===== src/rtl/wallace_pkg.sv =====
// Shared types and helpers for the pipelined Wallace multiplier family.
// Optional build macro used by the family: WALLACE_PERF_EN (output handshake counter).
package wallace_pkg;

   localparam int unsigned PIPE_DEPTH = 3;

   typedef struct packed {
      logic valid;
      logic neg;
   } stage_t;

   function automatic int unsigned clog2(input int unsigned v);
      int unsigned r;
      r = 0;
      while ((32'd1 << r) < v) r++;
      return r;
   endfunction

   // Number of 3:2 carry-save levels needed to reduce 'rows' operands to two.
   function automatic int unsigned csa_levels(input int unsigned rows);
      int unsigned r;
      int unsigned l;
      r = rows;
      l = 0;
      while (r > 2) begin
         r = 2 * (r / 3) + (r % 3);
         l++;
      end
      return l;
   endfunction

endpackage


===== src/rtl/wallace_half_mult.sv =====
// Combinational unsigned N x N Wallace-tree multiplier: partial-product rows are
// reduced by levels of 3:2 compressors down to two rows, then summed once.
module wallace_half_mult
   import wallace_pkg::*;
#(
   parameter int unsigned N = 16
) (
   input  logic [N-1:0]   i_a,
   input  logic [N-1:0]   i_b,
   output logic [2*N-1:0] o_p
);

   localparam int unsigned PW     = 2 * N;
   localparam int unsigned LEVELS = csa_levels(N);
   localparam int unsigned GROUPS = N / 3;
   localparam int unsigned REST   = N % 3;

   logic [PW-1:0] w_a_ext;

   assign w_a_ext = {{N{1'b0}}, i_a};

   always_comb begin
      logic [PW-1:0] row [N];
      logic [PW-1:0] nxt [N];
      logic [PW-1:0] x, y, z;
      for (int r = 0; r < N; r++) begin
         row[r] = i_b[r] ? (w_a_ext << r) : '0;
         nxt[r] = '0;
      end
      // Rows past the live count are zero, so every level can sweep all N slots.
      for (int unsigned lvl = 0; lvl < LEVELS; lvl++) begin
         for (int r = 0; r < N; r++) nxt[r] = '0;
         for (int g = 0; g < int'(GROUPS); g++) begin
            x = row[3*g];
            y = row[3*g+1];
            z = row[3*g+2];
            nxt[2*g]   = x ^ y ^ z;
            nxt[2*g+1] = ((x & y) | (x & z) | (y & z)) << 1;
         end
         for (int k = 0; k < int'(REST); k++) begin
            nxt[2*GROUPS+k] = row[3*GROUPS+k];
         end
         for (int r = 0; r < N; r++) row[r] = nxt[r];
      end
      o_p = row[0] + row[1];
   end

endmodule


===== src/rtl/wallace_mult_pipe.sv =====
// 3-stage signed/unsigned WIDTH x WIDTH multiplier built from four half-width Wallace
// multipliers; a single global advance stalls the whole pipe. WALLACE_PERF_EN adds op_count.
module wallace_mult_pipe
   import wallace_pkg::*;
#(
   parameter int unsigned WIDTH = 32
) (
   input  logic               clk,
   input  logic               rst_n,
   input  logic               in_valid,
   output logic               in_ready,
   input  logic               in_signed,
   input  logic [WIDTH-1:0]   in_a,
   input  logic [WIDTH-1:0]   in_b,
   output logic               out_valid,
   input  logic               out_ready,
   output logic [2*WIDTH-1:0] out_p
`ifdef WALLACE_PERF_EN
   ,
   output logic [31:0]        op_count
`endif
);

   localparam int unsigned HALF = WIDTH / 2;
   localparam int unsigned PW   = 2 * WIDTH;

   logic             w_adv;
   logic             w_a_neg;
   logic             w_b_neg;
   logic [WIDTH-1:0] w_a_mag;
   logic [WIDTH-1:0] w_b_mag;

   stage_t           r_s1;
   logic [WIDTH-1:0] r_a_mag;
   logic [WIDTH-1:0] r_b_mag;

   logic [WIDTH-1:0] w_pp_ll, w_pp_hl, w_pp_lh, w_pp_hh;
   stage_t           r_s2;
   logic [WIDTH-1:0] r_pp_ll, r_pp_hl, r_pp_lh, r_pp_hh;

   logic [WIDTH:0]   w_mid;
   logic [PW-1:0]    w_mag;
   logic [PW-1:0]    w_prod;
   logic             r_out_valid;
   logic [PW-1:0]    r_out_p;

   assign w_adv     = !r_out_valid || out_ready;
   assign in_ready  = w_adv;
   assign out_valid = r_out_valid;
   assign out_p     = r_out_p;

   // S1: sign/magnitude split; -2^(WIDTH-1) maps onto itself as an unsigned magnitude.
   assign w_a_neg = in_signed & in_a[WIDTH-1];
   assign w_b_neg = in_signed & in_b[WIDTH-1];
   assign w_a_mag = w_a_neg ? (~in_a + WIDTH'(1)) : in_a;
   assign w_b_mag = w_b_neg ? (~in_b + WIDTH'(1)) : in_b;

   always_ff @(posedge clk or negedge rst_n) begin
      if (!rst_n) begin
         r_s1    <= '0;
         r_a_mag <= '0;
         r_b_mag <= '0;
      end else if (w_adv) begin
         r_s1.valid <= in_valid;
         r_s1.neg   <= w_a_neg ^ w_b_neg;
         r_a_mag    <= w_a_mag;
         r_b_mag    <= w_b_mag;
      end
   end

   // S2: four half-width partial products.
   wallace_half_mult #(.N(HALF)) u_pp_ll (
      .i_a (r_a_mag[HALF-1:0]),
      .i_b (r_b_mag[HALF-1:0]),
      .o_p (w_pp_ll)
   );

   wallace_half_mult #(.N(HALF)) u_pp_hl (
      .i_a (r_a_mag[WIDTH-1:HALF]),
      .i_b (r_b_mag[HALF-1:0]),
      .o_p (w_pp_hl)
   );

   wallace_half_mult #(.N(HALF)) u_pp_lh (
      .i_a (r_a_mag[HALF-1:0]),
      .i_b (r_b_mag[WIDTH-1:HALF]),
      .o_p (w_pp_lh)
   );

   wallace_half_mult #(.N(HALF)) u_pp_hh (
      .i_a (r_a_mag[WIDTH-1:HALF]),
      .i_b (r_b_mag[WIDTH-1:HALF]),
      .o_p (w_pp_hh)
   );

   always_ff @(posedge clk or negedge rst_n) begin
      if (!rst_n) begin
         r_s2    <= '0;
         r_pp_ll <= '0;
         r_pp_hl <= '0;
         r_pp_lh <= '0;
         r_pp_hh <= '0;
      end else if (w_adv) begin
         r_s2    <= r_s1;
         r_pp_ll <= w_pp_ll;
         r_pp_hl <= w_pp_hl;
         r_pp_lh <= w_pp_lh;
         r_pp_hh <= w_pp_hh;
      end
   end

   // S3: recombine; the cross-term sum needs one extra bit before shifting.
   assign w_mid  = {1'b0, r_pp_hl} + {1'b0, r_pp_lh};
   assign w_mag  = {r_pp_hh, {WIDTH{1'b0}}} + (PW'(w_mid) << HALF) + PW'(r_pp_ll);
   assign w_prod = r_s2.neg ? (~w_mag + PW'(1)) : w_mag;

   always_ff @(posedge clk or negedge rst_n) begin
      if (!rst_n) begin
         r_out_valid <= 1'b0;
         r_out_p     <= '0;
      end else if (w_adv) begin
         r_out_valid <= r_s2.valid;
         if (r_s2.valid) r_out_p <= w_prod;
      end
   end

`ifdef WALLACE_PERF_EN
   logic [31:0] r_op_count;

   always_ff @(posedge clk or negedge rst_n) begin
      if (!rst_n) begin
         r_op_count <= '0;
      end else if (r_out_valid && out_ready) begin
         r_op_count <= r_op_count + 32'd1;
      end
   end

   assign op_count = r_op_count;
`endif

endmodule


===== config.mk =====
export PLATFORM = asap7
export DESIGN_NAME = wallace_mult_pipe
export DESIGN_NICKNAME = d
export VERILOG_FILES = /design/src/rtl/wallace_pkg.sv /design/src/rtl/wallace_half_mult.sv /design/src/rtl/wallace_mult_pipe.sv
export SDC_FILE = /design/constraint.sdc
export NUM_CORES = 2
export LEC_CHECK = 0
export BUFFER_PORTS_ARGS = -buffer_cell BUFx4_ASAP7_75t_R
export CAP_MARGIN = 10
export CORE_MARGIN = 1.2
export CORE_UTILIZATION = 25
export CORNER = BC
export DETAILED_ROUTE_END_ITERATION = 10
export SYNTH_ARGS = -nofsm -noshare
export SYNTH_HDL_FRONTEND = slang
export SYNTH_SLANG_ARGS = --single-unit

===== constraint.sdc =====
# times in ps, capacitances in fF
create_clock -name clk -period 1040 [get_ports clk]
set_input_delay 208 -clock clk [delete_from_list [all_inputs] [get_ports clk]]
set_output_delay 208 -clock clk [all_outputs]
set_load 0.5 [all_outputs]

==> flow_metrics.py <==
metrics = {
    "status": {
        "status": "completed",
    },
    "placement": {
        "place_hpwl_um": 16170,
        "port_buffers": 134,
        "gp_congestion": 0.6014,
    },
    "detailed_routing": {
        "drc": 0,
        "vias_per_cell": 7.425,
        "wl_per_cell_um": 2.724,
        "ant_nets": 0,
        "dr.first_iter.drc_count": 1386,
        "num_vias": 53470,
        "drt_pass1_iterations": 4,
        "routed_wl_um": 19620,
    },
    "yosys": {
        "synth_area_um2": 770.6,
        "synth_cells": 6433,
        "async_reset_ff_frac": 1.000,
        "yosys_warnings": 1,
        "synth_flop_cell": "DFFASRHQNx1",
        "yosys_register_bits": 261,
        "syn_avg_cell_area_um2": 0.1198,
        "yosysUniqueCellTypes": 54,
        "seq_area_frac_synth": 0.1284,
    },
    "clock_tree": {
        "root_buffer": "BUFx16f",
        "cts.sinks": 261,
        "cts_setup_buffers": 0,
        "tritoncts": "done",
        "clkTransAtPathRegs_ps": 16,
        "ctsLongestPathBuffers": 3,
        "numCtsBuffers": 19,
        "insertion_delay_ps": 72,
        "ctsHoldBuffers": 0,
        "htreeDepth": 1,
        "post_cts_resized": 0,
    },
    "hold_path": {
        "hold_path_class": "reg -> reg",
        "min_to": "r_s2[1]$_DFFE_PN0P_",
        "hp-start": "r_s1[1]$_DFFE_PN0P_",
        "worstHoldPathCells": 1,
    },
    "sta": {
        "relSlewSlack": 0.1024,
        "finalSetupViolCount": 0,
        "finalCritPeriodShare": 0.8797,
        "timing.final.max_slew_violations": 0,
        "fmax_ghz": 1.093,
        "skew_ps": 10.67,
        "min_period_ps": 914.9,
        "hold_viol": 0,
        "worstMarginPinSlew_ps": 287.2,
        "rsz0062_at_grt": "false",
        "setup_tns_ps": 0,
    },
    "worst_setup_path": {
        "reg2reg_depth": 24,
        "startpoint_type": "flip-flop",
        "end_kind": "flip-flop",
        "crit_path_max_incr_delay_ps": 111,
        "critPathKind": "reg -> reg",
        "r2r_slack_ps": 125,
        "r2r-start": "r_b_mag[21]$_DFFE_PN0P_",
        "cp_num_buf_inv": 0,
        "cp.required_ps": 1095,
        "slowest_stage": "FAx1",
        "crit_family": "adder cells",
        "worstReg2RegEnd": "r_pp_hh[29]$_DFFE_PN0P_",
        "path_cells": "NOR2x1 > FAx1 > FAx1 > FAx1 > FAx1 > FAx1 > OR3x1 > OA21x2 > AND5x1 > OR4x1 > AO31x2 > OA211x2 > OR3x1 > AO21x1 > MAJx2 > OA211x2 > OA21x2 > OR4x1 > MAJx2 > MAJx2 > MAJx2 > MAJx2 > XNOR2x2 > AO21x1",
        "cp.arrival_ps": 970,
        "cp_max_fo": 19,
    },
    "cells_and_area": {
        "drive_gt1_frac": 0.3509,
        "fillCellCount": 13450,
        "layout_common_cells": "933 x INVx1, 805 x NOR2x1, 748 x FAx1",
        "final_common_cell": "INVx1",
        "nets": 7389,
        "antenna_cells": 0,
        "syn_to_final_growth_pct": 4.690,
    },
    "global_routing": {
        "grt_pass1_vias": 49930,
        "grt_use_total": 0.06928,
        "overflow": 0,
        "grt_start_max_net_pins": 91,
        "grt_pass1_wl_um": 29280,
    },
    "floorplan": {
        "fp.dieH_um": 57.92,
        "initial_core_util": 0.2511,
        "die_w_um": 57.92,
        "row_count": 205,
        "io_pins": 135,
        "core_um2": 3070,
        "dieArea_um2": 3355,
    },
    "job": {
        "max_cap_viol_count": 0,
    },
}
## cell usage after synthesis, types with 3 or more instances
| cell type | instances | area, µm² |
|---|---|---|
| AO211x2 | 8 | 1.866 |
| OA211x2 | 41 | 4.782 |
| XNOR2x2 | 516 | 82.76 |
| NAND2x2 | 3 | 0.4374 |
| NAND3x1 | 17 | 2.726 |
| BUFx2 | 352 | 25.66 |
| MAJx2 | 138 | 18.11 |
| OR5x1 | 19 | 2.216 |
| AO22x1 | 11 | 1.443 |
| AND3x1 | 134 | 11.72 |
| AOI21x1 | 53 | 6.182 |
| NOR3x1 | 10 | 1.604 |
| OAI22x1 | 5 | 0.7290 |
| NOR2x1 | 807 | 70.60 |
| FAx1 | 748 | 152.7 |
| AND2x2 | 253 | 22.13 |
| AOI211x1 | 11 | 1.925 |
| AO21x1 | 342 | 29.92 |
| INVx1 | 934 | 40.85 |
| OR2x2 | 540 | 47.24 |
| DFFASRHQNx1 | 261 | 98.94 |
| OA31x2 | 12 | 2.624 |
| AOI22x1 | 7 | 1.021 |
| AO21x2 | 5 | 0.5103 |
| NAND2x1 | 200 | 17.50 |
| AND3x2 | 3 | 0.3062 |
| XOR2x2 | 279 | 44.75 |
| OA222x2 | 3 | 0.5249 |
| OAI21x1 | 97 | 11.31 |
| AND5x1 | 20 | 2.333 |
| AO31x2 | 17 | 3.966 |
| OR3x1 | 188 | 16.45 |
| AOI221x1 | 3 | 0.6124 |
| OR3x2 | 29 | 2.960 |
| AO221x1 | 10 | 1.458 |
| AND4x1 | 43 | 4.389 |
| OR4x1 | 74 | 7.552 |
| OA21x2 | 177 | 18.06 |
| OA22x2 | 19 | 2.770 |
| AO32x1 | 12 | 1.400 |
| AND5x2 | 3 | 0.8748 |
| XNOR2x1 | 8 | 1.400 |
| OA221x2 | 4 | 0.9331 |
## per-stage QoR
stage | hold slack [ps] | std cells | cell area (µm²) | setup slack, ps | utilization
6_report | 38.29 | 7202 | 806.8 | 125.1 | 0.2628
5_1_grt | 38.52 | 7202 | 806.8 | 98.55 | 0.2628
4_1_cts | 35.83 | 7202 | 806.8 | 138.3 | 0.2628
3_5_place_dp | 41.06 | 7168 | 795.2 | 134.8 | 0.2591
3_3_place_gp | 41.26 | 7168 | 795.2 | 132.3 | 0.2591
2_1_floorplan | 39.50 | 6693 | 782.0 | 196.0 | -
## worst register-to-register path: cells and delay by family, from the launching register on
| kind | cells | stage delay [ps] |
|---|---|---|
| AO/OA/AOI/OAI | 7 | 142 |
| AND/OR/NAND/NOR | 6 | 185 |
| flip-flops | 1 | 97 |
| adder cells (fa/ha/maj) | 10 | 455 |
| XOR/XNOR | 1 | 22 |
## per-layer routing
| layer | part of all wire | routed length [µm] | global-route usage |
|---|---|---|---|
| M2 | 0.40 | 7827 | 0.1742 |
| M3 | 0.45 | 8923 | 0.1310 |
| M4 | 0.13 | 2593 | 0.02724 |
| M5 | 0.014 | 269 | 0.005936 |
| M6 | 0.000051 | 1 | 0 |
| M7 | 0 | 0 | 0 |
## layout make-up
class | count | area (µm²) | area share
inverter | 934 | 40.88 | 0.05067
tap | 617 | 17.99 | 0.02230
timing repair buffer | 219 | 21.88 | 0.02713
multi-input combinational | 4876 | 604.1 | 0.7488
clock inverter | 10 | 2.887 | 0.003578
clock buffer | 24 | 8.690 | 0.01077
tie | 261 | 11.42 | 0.01415
sequential | 261 | 98.94 | 0.1226
## how the worst max path moves through the flow
stage	start	to	slack [ps]	cells after the start
after floorplan	r_a_mag[17]$_DFFE_PN0P_	r_pp_hh[29]$_DFFE_PN0P_	196	30
after global placement	r_b_mag[21]$_DFFE_PN0P_	r_pp_hh[31]$_DFFE_PN0P_	132	24
after detailed placement	r_b_mag[21]$_DFFE_PN0P_	r_pp_hh[31]$_DFFE_PN0P_	135	24
after CTS	r_b_mag[21]$_DFFE_PN0P_	r_pp_hh[29]$_DFFE_PN0P_	138	24
after global routing	r_b_mag[21]$_DFFE_PN0P_	r_pp_hh[31]$_DFFE_PN0P_	99	24
final	r_b_mag[21]$_DFFE_PN0P_	r_pp_hh[29]$_DFFE_PN0P_	125	24
## flip-flops by register name (all words and copies together), names as in the netlist
| name | count |
|---|---|
| out_p | 64 |
| out_valid | 1 |
| r_a_mag | 32 |
| r_b_mag | 32 |
| r_pp_hh | 32 |
| r_pp_hl | 32 |
| r_pp_lh | 32 |
| r_pp_ll | 32 |
| r_s1 | 2 |
| r_s2 | 2 |
## cell families after synthesis
kind of cell / share of synthesized area
other: 0.00005676
adders and majority gates: 0.2216
and+or+nand+nor: 0.2747
AOI/OAI and AO/OA: 0.1197
DFF: 0.1284
buffers and inverters: 0.08783
xor gates and xnor gates: 0.1677
Power is left out: the tool's default activity adds up to more than one toggle a clock period on the data nets, which glitch-free logic cannot reach.
